File: config.mk
export PLATFORM = asap7
export DESIGN_NAME = multicycle_control
export DESIGN_NICKNAME = d
export VERILOG_FILES = /design/src/rtl/ctrl_pkg.sv /design/src/rtl/ctrl_op_class.sv /design/src/rtl/multicycle_control.sv
export SDC_FILE = /design/constraint.sdc
export NUM_CORES = 1
export LEC_CHECK = 0
export ABC_AREA = 1
export BUFFER_PORTS_ARGS = -buffer_cell BUFx2_ASAP7_75t_R
export CAP_MARGIN = 20
export CORE_MARGIN = 0.5
export CORE_UTILIZATION = 45
export CORNER = TC
export DETAILED_ROUTE_END_ITERATION = 6
export GPL_ROUTABILITY_DRIVEN = 0
export PLACE_DENSITY = 0.64
export SETUP_SLACK_MARGIN = 30.0
export SKIP_CTS_REPAIR_TIMING = 1
export SLEW_MARGIN = 25
export SYNTH_ARGS = -nofsm -noshare
export SYNTH_HDL_FRONTEND = slang
export SYNTH_HIERARCHICAL = 1
export SYNTH_MINIMUM_KEEP_SIZE = 0
export SYNTH_SLANG_ARGS = --single-unit
export TNS_END_PERCENT = 5
File: constraint.sdc
# times in ps, capacitances in fF
create_clock -name clk_i -period 670 [get_ports clk_i]
set_input_delay 100.5 -clock clk_i [delete_from_list [all_inputs] [get_ports clk_i]]
set_output_delay 100.5 -clock clk_i [all_outputs]
set_load 0.5 [all_outputs]
File: src/rtl/ctrl_pkg.sv
// Shared encodings for the multi-cycle RV32I control FSM.
package ctrl_pkg;

   localparam int unsigned OPC_W = 7;
   localparam int unsigned AOP_W = 2;

   localparam logic [OPC_W-1:0] OP_R      = 7'b0110011;
   localparam logic [OPC_W-1:0] OP_I      = 7'b0010011;
   localparam logic [OPC_W-1:0] OP_LOAD   = 7'b0000011;
   localparam logic [OPC_W-1:0] OP_STORE  = 7'b0100011;
   localparam logic [OPC_W-1:0] OP_BRANCH = 7'b1100011;

   localparam logic [AOP_W-1:0] ALUOP_ADD  = 2'b00;
   localparam logic [AOP_W-1:0] ALUOP_SUB  = 2'b01;
   localparam logic [AOP_W-1:0] ALUOP_RFUN = 2'b10;
   localparam logic [AOP_W-1:0] ALUOP_IFUN = 2'b11;

   typedef enum logic [2:0] {
      ST_IDLE = 3'd0,
      ST_IF   = 3'd1,
      ST_ID   = 3'd2,
      ST_EX   = 3'd3,
      ST_MEM  = 3'd4,
      ST_WB   = 3'd5,
      ST_TRAP = 3'd6
   } state_e;

   typedef struct packed {
      logic is_r;
      logic is_i;
      logic is_ld;
      logic is_st;
      logic is_br;
      logic legal;
   } op_class_t;

endpackage

File: src/rtl/ctrl_op_class.sv
// Opcode classifier: one-hot instruction class plus a legality flag.
module ctrl_op_class
   import ctrl_pkg::*;
#(
   parameter int unsigned OP_W = 7
) (
   input  logic [OP_W-1:0] op_i,
   output op_class_t       cls_o
);

   // Decode each supported opcode; anything else is illegal
   always_comb begin
      cls_o       = '0;
      cls_o.is_r  = (op_i == OP_W'(OP_R));
      cls_o.is_i  = (op_i == OP_W'(OP_I));
      cls_o.is_ld = (op_i == OP_W'(OP_LOAD));
      cls_o.is_st = (op_i == OP_W'(OP_STORE));
      cls_o.is_br = (op_i == OP_W'(OP_BRANCH));
      cls_o.legal = cls_o.is_r | cls_o.is_i | cls_o.is_ld | cls_o.is_st | cls_o.is_br;
   end

endmodule

File: src/rtl/multicycle_control.sv
// Multi-cycle main control FSM: sequences IF/ID/EX/MEM/WB, traps illegal
// opcodes and counts retired instructions.
module multicycle_control
   import ctrl_pkg::*;
#(
   parameter int unsigned OP_W          = 7,
   parameter int unsigned ALUOP_W       = 2,
   parameter int unsigned CNT_W         = 32,
   parameter int unsigned MEM_HANDSHAKE = 1
) (
   input  logic               clk_i,
   input  logic               rst_i,
   input  logic [OP_W-1:0]    op_i,
   input  logic               imem_ready_i,
   input  logic               dmem_ready_i,
   output logic               imem_req_o,
   output logic               ir_write_o,
   output logic               pc_write_o,
   output logic               branch_o,
   output logic               ALUSrc_o,
   output logic [ALUOP_W-1:0] ALUOp_o,
   output logic               dmem_req_o,
   output logic               dmem_we_o,
   output logic               MemtoReg_o,
   output logic               RegWrite_o,
   output logic               illegal_o,
   output logic [CNT_W-1:0]   retired_o
);

   state_e            state_q, state_d;
   logic [OP_W-1:0]   op_q, op_d;
   logic [CNT_W-1:0]  retired_q, retired_d;
   logic [OP_W-1:0]   cls_op_c;
   op_class_t         cls_c;
   logic              imem_go_c;
   logic              dmem_go_c;
   logic              retire_c;

   // Classify the live opcode in ID, the latched one everywhere else
   assign cls_op_c = (state_q == ST_ID) ? op_i : op_q;

   ctrl_op_class #(.OP_W(OP_W)) u_op_class (
      .op_i  (cls_op_c),
      .cls_o (cls_c)
   );

   // Without the handshake the memories are treated as single-cycle
   assign imem_go_c = (MEM_HANDSHAKE == 0) || imem_ready_i;
   assign dmem_go_c = (MEM_HANDSHAKE == 0) || dmem_ready_i;
   assign retired_o = retired_q;

   // State, opcode and retire counter registers; reset wins over everything
   always_ff @(posedge clk_i) begin
      if (rst_i) begin
         state_q   <= ST_IDLE;
         op_q      <= '0;
         retired_q <= '0;
      end else begin
         state_q   <= state_d;
         op_q      <= op_d;
         retired_q <= retired_d;
      end
   end

   // Next-state and Moore outputs; IF write strobes are the only ready-gated outputs
   always_comb begin
      state_d    = state_q;
      op_d       = op_q;
      retired_d  = retired_q;
      retire_c   = 1'b0;
      imem_req_o = 1'b0;
      ir_write_o = 1'b0;
      pc_write_o = 1'b0;
      branch_o   = 1'b0;
      ALUSrc_o   = 1'b0;
      ALUOp_o    = ALUOP_W'(ALUOP_ADD);
      dmem_req_o = 1'b0;
      dmem_we_o  = 1'b0;
      MemtoReg_o = 1'b0;
      RegWrite_o = 1'b0;
      illegal_o  = 1'b0;

      case (state_q)
         ST_IDLE: state_d = ST_IF;
         ST_IF: begin
            imem_req_o = 1'b1;
            if (imem_go_c) begin
               ir_write_o = 1'b1;
               pc_write_o = 1'b1;
               state_d    = ST_ID;
            end
         end
         ST_ID: begin
            op_d    = op_i;
            state_d = cls_c.legal ? ST_EX : ST_TRAP;
         end
         ST_EX: begin
            if (cls_c.is_r) begin
               ALUOp_o = ALUOP_W'(ALUOP_RFUN);
               state_d = ST_WB;
            end else if (cls_c.is_i) begin
               ALUOp_o  = ALUOP_W'(ALUOP_IFUN);
               ALUSrc_o = 1'b1;
               state_d  = ST_WB;
            end else if (cls_c.is_ld || cls_c.is_st) begin
               ALUOp_o  = ALUOP_W'(ALUOP_ADD);
               ALUSrc_o = 1'b1;
               state_d  = ST_MEM;
            end else if (cls_c.is_br) begin
               ALUOp_o  = ALUOP_W'(ALUOP_SUB);
               branch_o = 1'b1;
               retire_c = 1'b1;
               state_d  = ST_IF;
            end else begin
               state_d = ST_TRAP;
            end
         end
         ST_MEM: begin
            dmem_req_o = 1'b1;
            dmem_we_o  = cls_c.is_st;
            if (dmem_go_c) begin
               if (cls_c.is_ld) begin
                  state_d = ST_WB;
               end else begin
                  retire_c = 1'b1;
                  state_d  = ST_IF;
               end
            end
         end
         ST_WB: begin
            RegWrite_o = 1'b1;
            MemtoReg_o = cls_c.is_ld;
            retire_c   = 1'b1;
            state_d    = ST_IF;
         end
         ST_TRAP: illegal_o = 1'b1;
         default: state_d = ST_IDLE;
      endcase

      if (retire_c) begin
         retired_d = retired_q + CNT_W'(1);
      end
   end

endmodule

Yosys cells after proc, flatten, opt, wreduce, memory -nomap -nowiden
Cells that the tools add are included.
{"block": "op_classes", "addsub": 1, "mul": 0, "div_mod_pow": 0, "n_lt_le_gt_ge": 0, "n_eq_ne": 13, "shifts": 0, "n_mux": 35, "bitwise_logic": 5, "n_reduce_logical": 4}
{"operator": "$add A32 B1 Y32 const B", "n": 1}
{"operator": "$mux W3", "n": 8}
{"operator": "$mux W1", "n": 21}
{"operator": "$pmux W3 S6", "n": 1}
{"operator": "$eq A7 B6 Y1 const B", "n": 2}
{"operator": "$eq A3 B3 Y1 const B", "n": 3}
{"operator": "$eq A7 B2 Y1 const B", "n": 1}
{"operator": "$eq A7 B5 Y1 const B", "n": 1}
{"operator": "$eq A7 B7 Y1 const B", "n": 1}
{"operator": "$mux W7", "n": 1}
{"operator": "$eq A3 B2 Y1 const B", "n": 2}
{"operator": "$mux W2", "n": 3}
{"operator": "$ne A2 B2 Y1 const B", "n": 2}
{"operator": "$or A1 B1 Y1", "n": 4}
{"operator": "$eq A3 B1 Y1 const B", "n": 1}
{"operator": "$logic_not A3 Y1", "n": 1}
{"operator": "$pmux W1 S3", "n": 1}
{"operator": "$reduce_and A3 Y1", "n": 1}
{"operator": "$reduce_or A2 Y1", "n": 1}
{"operator": "$logic_or A1 B1 Y1", "n": 1}
{"operator": "$not A1 Y1", "n": 1}
{"block": "totals", "register_bits": 42, "latch_bits": 0, "ramBits": 0, "rom_bits": 0, "inputBits": 11, "out_inout_bits": 44, "mem_count": 0}

Logic depth before layout (Yosys ltp)
Gate-level depths: netlist of the first run.
{"block": "logic_depth", "ltp_word": 9, "depth_mapped": 18, "depth_no_buf": 14}

Modules after synthesis
The synthesis of the first run kept the hierarchy.
{"mod": "multicycle_control", "n_inst": 1, "cells_per_inst": 376, "area_per_inst_um2": 43.842}
{"mod": "ctrl_op_class", "n_inst": 1, "cells_per_inst": 20, "area_per_inst_um2": 2.187}

Least setup slack after synthesis of the first run
Ideal clock, no wire load.
{"block": "synth_timing", "kind": "register to output", "start": "register state_q[1]", "end": "output ALUOp_o[0]", "arrival_ps": 376.5, "t_required_ps": 569.5, "setup_slack_ps": 193.0, "stages_incl_launch_ff": 16, "cell_sequence": "DFFHQNx1 INVx3 AND3x1 BUFx3 BUFx3 NOR2x1 AO21x1 BUFx6f INVx4 NAND2x1 NOR2x1 NOR2x1 NAND3x1 OR2x4 INVx1 AO21x1"}
{"item": "start, declared", "line_no": "multicycle_control.sv:30", "text": "state_e state_q, state_d;"}
{"item": "start signal, assigned", "line_no": "multicycle_control.sv:59", "text": "state_q <= state_d;"}
{"item": "end, declared", "line_no": "multicycle_control.sv:21", "text": "output logic [ALUOP_W-1:0] ALUOp_o,"}

==> flow_summary.toml, run 1 <==
[status]
status = "finished, final reports clean"

[timing]
hold-worst-slack_ps = 67.8
clock_skew_ps = 5.61
max_slew.worst_pin.slew_ps = 139
rsz0062_at_grt = "false"
period_needed_ps = 610
maxSlewViolCount = 0
setup_slack_ps = 59.8
max_freq_ghz = 1.64
fin_tns_setup_ps = 0
slew-limit-headroom = 0.566
timing.final.crit_share = 0.911
setup_violations = 0
finalHoldViolations = 0

[detailed_routing]
num_vias = 3071
drc = 0
routedWlPerCell_um = 1.45
ant_nets = 0
wl_um = 750
viasPerCell = 5.92
drt_iter0_drc = 37
drt_pre_antenna_iters = 3

[setup_path]
crit_type = "reg -> out"
slowest_delay_ps = 91
timing.rr.start = "state_q[0]"
critPathMaxFanout = 16
crit_path_cell_trace = "AND3x1 -> NOR2x1 -> AO21x1 -> INVx4 -> NAND2x1 -> NOR2x1 -> NOR2x1 -> NAND3x1 -> OR2x4 -> INVx1 -> AO21x1 -> BUFx2"
startpoint = "state_q[0]"
path_delay_family = "simple AND/OR/NAND/NOR gates"
cp_data_arrival_time_ps = 510
cp_common_cell = "NOR2x1"
crit_buf_inv = 3
cp-start-kind = "flip-flop"
critPathCaptureType = "output port"
worst_path_max_delay_cell = "AND3x1"
crit_required_ps = 570

[global_route]
grt_max_degree = 19
grt.total_usage = 0.0782
grt_pass1_wl_mm = 1.28
grt_pass1_vias = 2993
grt_overflow = 0

[floorplan]
die_h_um = 11.1
start_util = 0.459
die_area_um2 = 123
ios = 55
rows = 37
core_um2 = 100
die_w_um = 11.1

[clocking]
clk_latency_ps = 57
cts_max_path_buffers = 2
cts_tree = "done"
numCtsBuffers = 5
cts_root_buf = "BUFx2"
cts_sinks = 42
cts.htree.levels = 2
clkSlewWorstSetupHoldPaths_ps = 43

[synth]
ys_ff_latch = 42
synthCells = 396
synth_top_area_frac = 0.266
yosys_warnings = 33
synth_area_um2 = 46.0
yosysUniqueCellTypes = 32
syn_nets = 407
yosysTopAreaCell = "DFFHQNx1"
synth_area_leaders = "DFFHQNx1 (27%), NOR2x1 (15%), NAND2x1 (9.1%)"
syn_area_per_cell_um2 = 0.116
seq_area_frac_synth = 0.266

[cells_and_area]
final_layout_size_suffix_gt1_frac = 0.306
postLayoutCoreUtil = 0.517
multiInputGateArea_um2 = 29.4
nets = 455
regArea_um2 = 12.2
diodes = 0
area_growth_pct = 12.7
instances_no_fill = 519
fillers = 589

[power]
power_leakage_nw = 44.7
p_per_area_nw_per_um2 = 4330
irDropWorstVdd_mv = 1.55

[placement]
placedCellCount = 511
place_ws_ps = 128
port-buffer-count = 54
hpwlAfterDp_um = 616

[min_path]
hold_path.startpoint = "retired_o[31]"
hold_path_class = "reg -> reg"

[flow_run]
max-cap-violations = 0
==> final timing paths <==
kind                            slack, ps       endpoint  cells after the start
worst max-delay path                   60     ALUOp_o[0]                     12
worst min-delay path                   68  retired_o[31]                      2
worst max register to register        119   retired_o[0]                     12
worst min register to register         68  retired_o[31]                      2
==> per-stage QoR <==
stage | cell area, um2 | total power, mW
after detailed placement | 50.5 | 0.164
after global placement | 50.5 | 0.163
final | 51.9 | 0.225
after CTS | 51.9 | 0.226
after floorplan | 46.0 | 0.164
after global routing | 51.9 | 0.232
==> registers in the layout, indices dropped and copies added (netlist names) <==
register,flops
op_q,7
state_q,3
retired_o,32
==> Yosys cell counts <==
cell and n:
AND3x1 10, NAND2x2 8, AND2x4 2, OAI21x1 20, AOI21x1 13, OR2x2 1, INVx3 1, OR4x1 1
BUFx2 6, XOR2x2 2, NAND3x1 18, OA21x2 9, BUFx3 4, AND4x1 2, AO21x1 13, OR2x4 1
INVx2 3, NOR2x2 9, NOR2x1 81, NAND3x2 1, AND2x2 30, INVx1 50, NAND2x1 48, OR3x1 3
AND3x2 2, BUFx12f 2, OR3x2 1, INVx4 1, AOI221x1 1, BUFx6f 4, DFFHQNx1 42, NOR3x1 7
==> layout make-up <==
class	instances	share of cell area
clock inverters	1	0.00141
inverters	55	0.0486
clock buffers	7	0.0239
repair buffers	57	0.0821
flip-flops and latches	42	0.236
well taps	74	0.0416
multi-input cells	283	0.566
==> where the power goes <==
group	internal (mW)	total, mW	switching (mW)	leakage [nW]
clock network	0.0378	0.0648	0.0271	1.85
registers	0.0828	0.0892	0.00642	9.22
logic	0.0256	0.0707	0.0451	33.6
total	0.146	0.225	0.0785	44.7
==> cells by family after synthesis <==
logic type             Yosys count  share of synthesized area
AO/OA/AOI/OAI                   56                      0.133
AND/OR/NAND/NOR                225                      0.498
buffers and inverters           71                     0.0960
flip-flops                      42                      0.266
XOR/XNOR                         2                    0.00697
==> layer usage <==
| layer | up-vias | track usage | wire (um) |
|---|---|---|---|
| M3 | 115 | 0.158 | 364 |
| M2 | 1604 | 0.186 | 330 |
| M5 | 0 | 0.0166 | 19 |
| M6 | 0 | 0 | 0 |
| M4 | 35 | 0.0193 | 37 |
| M7 | - | 0 | 0 |
| M1 | 1317 | - | - |
==> placed cells by master, fill, tap and decap left out, drive strengths merged, types with 9 or more instances in the layout <==
cell	instances
NOR2	90
NAND2	56
AOI21	13
AND3	12
DFFHQN	42
BUF	64
AO21	13
INV	56
OAI21	20
AND2	32
OA21	9
NAND3	19
==> worst register-to-register path: stages, from the launching register on <==
cell      delay [ps]
DFFHQNx1          90
AND3x1            92
NOR2x1            28
AO21x1            51
NAND3x1           35
NOR2x1            23
NOR2x1            25
NAND3x1           21
OAI21x1           51
BUFx6f            45
INVx1             35
NAND2x1           16
AND3x1            26
(Power assumes the default switching activity.)
==> run 2, diff against run 1 <==
--- a/config.mk
+++ b/config.mk
@@ -16,3 +16,3 @@
 export PLACE_DENSITY = 0.64
-export SETUP_SLACK_MARGIN = 30.0
+export SETUP_SLACK_MARGIN = 10.0
 export SKIP_CTS_REPAIR_TIMING = 1
--- a/constraint.sdc
+++ b/constraint.sdc
@@ -4,2 +4,2 @@
 set_output_delay 100.5 -clock clk_i [all_outputs]
-set_load 0.5 [all_outputs]
+set_load 5 [all_outputs]
==> run 2 against run 1 <==
Global-route usage decreased by 0.092 points. Utilization increased by 0.25 points. Cell area increased by 0.48%. Sequential share of layout area decreased by 0.11 points. Total power increased by 3.6%. First-iteration DRC count increased by 49%. Critical endpoint unchanged. Non-clock buffer count unchanged. Count of clock-buffer cells in the layout unchanged. Via count decreased by 1.3%. Highest routed layer unchanged. Clock power increased by 2%. Worst setup slack got worse by 10 ps.
==> flow_summary.toml, run 2 (synthesis gave the netlist of run 1 again) <==
[timing]
finalHoldViolations = 0
timing.final.crit_share = 0.926
max_freq_ghz = 1.61
slew-limit-headroom = 0.560
rsz0062_at_grt = "false"
fin_tns_setup_ps = 0
setup_violations = 0
maxSlewViolCount = 0
max_slew.worst_pin.slew_ps = 141
clock_skew_ps = 6.42
period_needed_ps = 621

[detailed_routing]
wl_um = 727
drt_iter0_drc = 55
routedWlPerCell_um = 1.40
ant_nets = 0
viasPerCell = 5.84
num_vias = 3032
drc = 0
drt_pre_antenna_iters = 2

[placement]
hpwlAfterDp_um = 605
placedCellCount = 511
post_dp_cell_area_um2 = 50.5
port-buffer-count = 54

[floorplan]
ios = 55
die_h_um = 11.1
rows = 37
core_um2 = 100
start_util = 0.459
die_area_um2 = 123
die_w_um = 11.1

[min_path]
min_to = "retired_o[31]"
hold_path_class = "reg -> reg"
whs_path_depth = 2
hold_path.startpoint = "retired_o[31]"

[cells_and_area]
largest_register_ffs = 32
layout.cells.most_common = "NOR2x1"
area_growth_pct = 13.2
postLayoutCellArea_um2 = 52.1
diodes = 0
fillers = 566
nets = 455
instances_no_fill = 519
final_layout_size_suffix_gt1_frac = 0.306
final_cell_mix = "NOR2x1 (81), BUFx2 (59), INVx1 (50)"

[clocking]
cts.htree.levels = 2
cts_root_buf = "BUFx2"
cts_tree = "done"
clk_latency_ps = 58
numCtsBuffers = 5
cts_sinks = 42
cts_max_path_buffers = 2
clkSlewWorstSetupHoldPaths_ps = 45

[power]
irDropWorstVdd_mv = 1.72
p_per_area_nw_per_um2 = 4470
power_leakage_nw = 44.7
total_power_uw = 233

[setup_path]
crit_path_cell_trace = "AND3x1 -> NOR2x1 -> AO21x1 -> INVx4 -> NAND2x1 -> NOR2x1 -> NOR2x1 -> NAND3x1 -> OR2x4 -> INVx1 -> AO21x1 -> BUFx2"
r2r-end = "retired_o[0]"
cp_data_arrival_time_ps = 520
cp-start-kind = "flip-flop"
timing.rr.start = "state_q[0]"
path_depth = 12
slowest_delay_ps = 92
cp_common_cell = "NOR2x1"
reg2reg_depth = 12
path_delay_family = "simple AND/OR/NAND/NOR gates"
crit_buf_inv = 3
worst_path_max_delay_cell = "DFFHQNx1"
critPathMaxFanout = 16
crit_type = "reg -> out"
critPathCaptureType = "output port"
crit_required_ps = 570
r2r_setup_slack_ps = 117

[status]
status = "finished, final reports clean"

[global_route]
grt.total_usage = 0.0772
grt_overflow = 0
grt_max_degree = 19
grt_pass1_wl_mm = 1.26
grt_pass1_vias = 2920

[flow_run]
max-cap-violations = 0
## run 2: cell types whose count changed in the layout (fill, tap and decap cells not counted), sizes merged
| cell | change |
|---|---|
| CKINVDC | +1 |
| INV | -1 |
## run 2: metrics by stage
step,utilization,worst slack [ps],hold WS [ps]
2_1_floorplan,-,155,65.1
3_3_place_gp,0.504,131,67.8
3_5_place_dp,0.504,120,68.9
4_1_cts,0.519,48.3,68.0
5_1_grt,0.519,23.6,69.1
6_report,0.519,49.4,67.1
## run 2: how the worst max path moves through the flow
stage                          start          to
final                     state_q[0]  ALUOp_o[0]
after floorplan           state_q[1]  ALUOp_o[0]
after global routing      state_q[0]  ALUOp_o[0]
after CTS                 state_q[0]  ALUOp_o[0]
after detailed placement  state_q[0]  ALUOp_o[0]
after global placement    state_q[0]  ALUOp_o[0]
## run 2: final cells by class
cell class / count / area (um2) / area share
inverters: 55 / 2.52 / 0.0484
repair buffers: 57 / 4.26 / 0.0817
flip-flops and latches: 42 / 12.2 / 0.235
clock buffers: 7 / 1.24 / 0.0238
well taps: 74 / 2.16 / 0.0414
clock inverters: 1 / 0.321 / 0.00616
multi-input cells: 283 / 29.4 / 0.564
## run 2: power breakdown
group	internal (mW)	switching, mW
combinational	0.0258	0.0513
sequential	0.0828	0.00656
clock	0.0383	0.0281
## run 2: layer usage
metal  global-route usage  wire length (um)
M3                  0.154               355
M4                 0.0229                35
M7                      0                 0
M6                      0                 0
M5                 0.0162                17
M2                  0.182               318
## run 2: worst reg2reg max path: stages (launching register included)
cell	delay, ps
DFFHQNx1	92
AND3x1	92
NOR2x1	28
AO21x1	50
NAND3x1	34
NOR2x1	22
NOR2x1	25
NAND3x1	21
OAI21x1	53
BUFx6f	47
INVx1	33
NAND2x1	16
AND3x1	27
==> run 3, diff against run 2 <==
CAP_MARGIN = not set   (was 20)
CORE_UTILIZATION = 61   (was 45)
PLACE_DENSITY = 0.83   (was 0.64)
SLEW_MARGIN = 20   (was 25)
==> run 3 against run 2 <==
Register-to-register slack better by 20 ps. Utilization grew 16 points. Highest routed layer unchanged. Critical path type unchanged. Total power fell by 11%. Global-route usage up 2.3 points. First-iteration DRC count is 64% lower. Worst setup slack improved by 7.3 ps. Clock skew down 0.93 ps. Count of clock-buffer cells in the layout grew 1.
==> flow_summary.toml, run 3 (synthesis gave the netlist of run 1 again) <==
[setup_path]
timing.rr.start = "state_q[0]"
r2r_setup_slack_ps = 137
worst_path_max_delay_cell = "AND3x1"
cp-start-kind = "flip-flop"
crit_type = "reg -> out"
r2r-end = "retired_o[6]"
reg2reg_depth = 13
crit_required_ps = 570
startpoint = "state_q[0]"
cp_common_cell = "NOR2x1"
critPathMaxFanout = 16
path_delay_family = "simple AND/OR/NAND/NOR gates"
crit_buf_inv = 3
critPathCaptureType = "output port"
cp_data_arrival_time_ps = 513
slowest_delay_ps = 90
crit_path_cell_trace = "AND3x1 -> NOR2x1 -> AO21x1 -> INVx4 -> NAND2x1 -> NOR2x1 -> NOR2x1 -> NAND3x1 -> OR2x4 -> INVx1 -> AO21x1 -> BUFx2"

[timing]
clock_skew_ps = 5.49
rsz0062_at_grt = "false"
max_slew.worst_pin.slew_ps = 136
maxSlewViolCount = 0
setup_violations = 0
finalHoldViolations = 0
fin_tns_setup_ps = 0
period_needed_ps = 613
slew-limit-headroom = 0.576
timing.final.crit_share = 0.915
max_freq_ghz = 1.63

[floorplan]
die_w_um = 9.69
core_um2 = 74.6
ios = 55
die_h_um = 9.69
rows = 32
die_area_um2 = 93.8
start_util = 0.617

[detailed_routing]
drt_iter0_drc = 20
wl_um = 712
ant_nets = 0
routedWlPerCell_um = 1.40
drt_pre_antenna_iters = 2
num_vias = 3025
viasPerCell = 5.95
drc = 0

[status]
status = "finished, final reports clean"

[global_route]
grt_overflow = 0
grt.total_usage = 0.101
grt_max_degree = 29
grt_pass1_vias = 2864
grt_pass1_wl_mm = 1.18

[clocking]
clk_latency_ps = 56
clkSlewWorstSetupHoldPaths_ps = 41
cts_root_buf = "BUFx2"
cts_sinks = 42
cts_tree = "done"
numCtsBuffers = 5
cts.htree.levels = 2
cts_max_path_buffers = 2

[cells_and_area]
diodes = 0
instances_no_fill = 508
largest_register_ffs = 32
layout.cells.most_common = "NOR2x1"
final_cell_mix = "NOR2x1 (81), BUFx2 (60), INVx1 (50)"
nets = 454
final_layout_size_suffix_gt1_frac = 0.304
area_growth_pct = 10.6

[power]
p_per_area_nw_per_um2 = 4090
power_leakage_nw = 43.5
irDropWorstVdd_mv = 1.17

[flow_run]
max-cap-violations = 0

[min_path]
whs_path_depth = 2
min_to = "retired_o[31]"
hold_path.startpoint = "retired_o[31]"
hold_path_class = "reg -> reg"

[placement]
hpwlAfterDp_um = 578
port-buffer-count = 54
placedCellCount = 500
## run 3: cell types whose count changed in the layout (fill, tap and decap cells not counted)
cell | previous run | this run
BUFx10 | 0 | 1
BUFx4f | 0 | 1
BUFx24 | 2 | 0
BUFx2 | 59 | 60
BUFx3 | 2 | 1
CKINVDCx5p33 | 1 | 0
## run 3: metrics by stage
step	cell area (um2)	util	power [mW]	setup WS [ps]	hold slack [ps]
floorplan	46.0	-	0.171	155	65.1
global placement	50.2	0.672	0.169	132	67.8
detailed placement	50.2	0.672	0.169	123	69.3
CTS	50.9	0.682	0.209	54.9	68.0
global route	50.9	0.682	0.215	30.1	71.9
finish	50.9	0.682	0.208	56.7	67.8
## run 3: area by class of cell
| cell class | instances | area, um2 |
|---|---|---|
| timing repair buffer | 56 | 4.17 |
| inverter | 55 | 2.52 |
| sequential | 42 | 12.2 |
| fill | 443 | 23.7 |
| tap | 64 | 1.87 |
| clock buffer | 8 | 0.758 |
| multi-input combinational | 283 | 29.4 |
## run 3: power breakdown
group	internal, mW	total (mW)	leakage (nW)	switching, mW
sequential	0.0828	0.0892	9.22	0.00640
combinational	0.0252	0.0765	33.4	0.0513
clock	0.0180	0.0426	0.853	0.0246
## run 3: how the worst max path moves through the flow
stage	end	slack [ps]	depth (start not counted)
after floorplan	ALUOp_o[0]	155	15
after global placement	ALUOp_o[0]	132	12
after detailed placement	ALUOp_o[0]	123	12
after CTS	ALUOp_o[0]	55	12
after global routing	ALUOp_o[0]	30	12
final	ALUOp_o[0]	57	12
## run 3: routing by layer
metal,vias up,wire [um],global-route usage
M7,-,0,0
M1,1315,-,-
M5,0,20,0.0244
M2,1563,291,0.221
M3,111,359,0.211
M6,0,0,0
M4,36,41,0.0293
## run 3: tightest hold or removal path, cell delays in order, from the launching register on
cell and delay [ps]:
DFFHQNx1 62, OAI21x1 17, NOR2x1 9
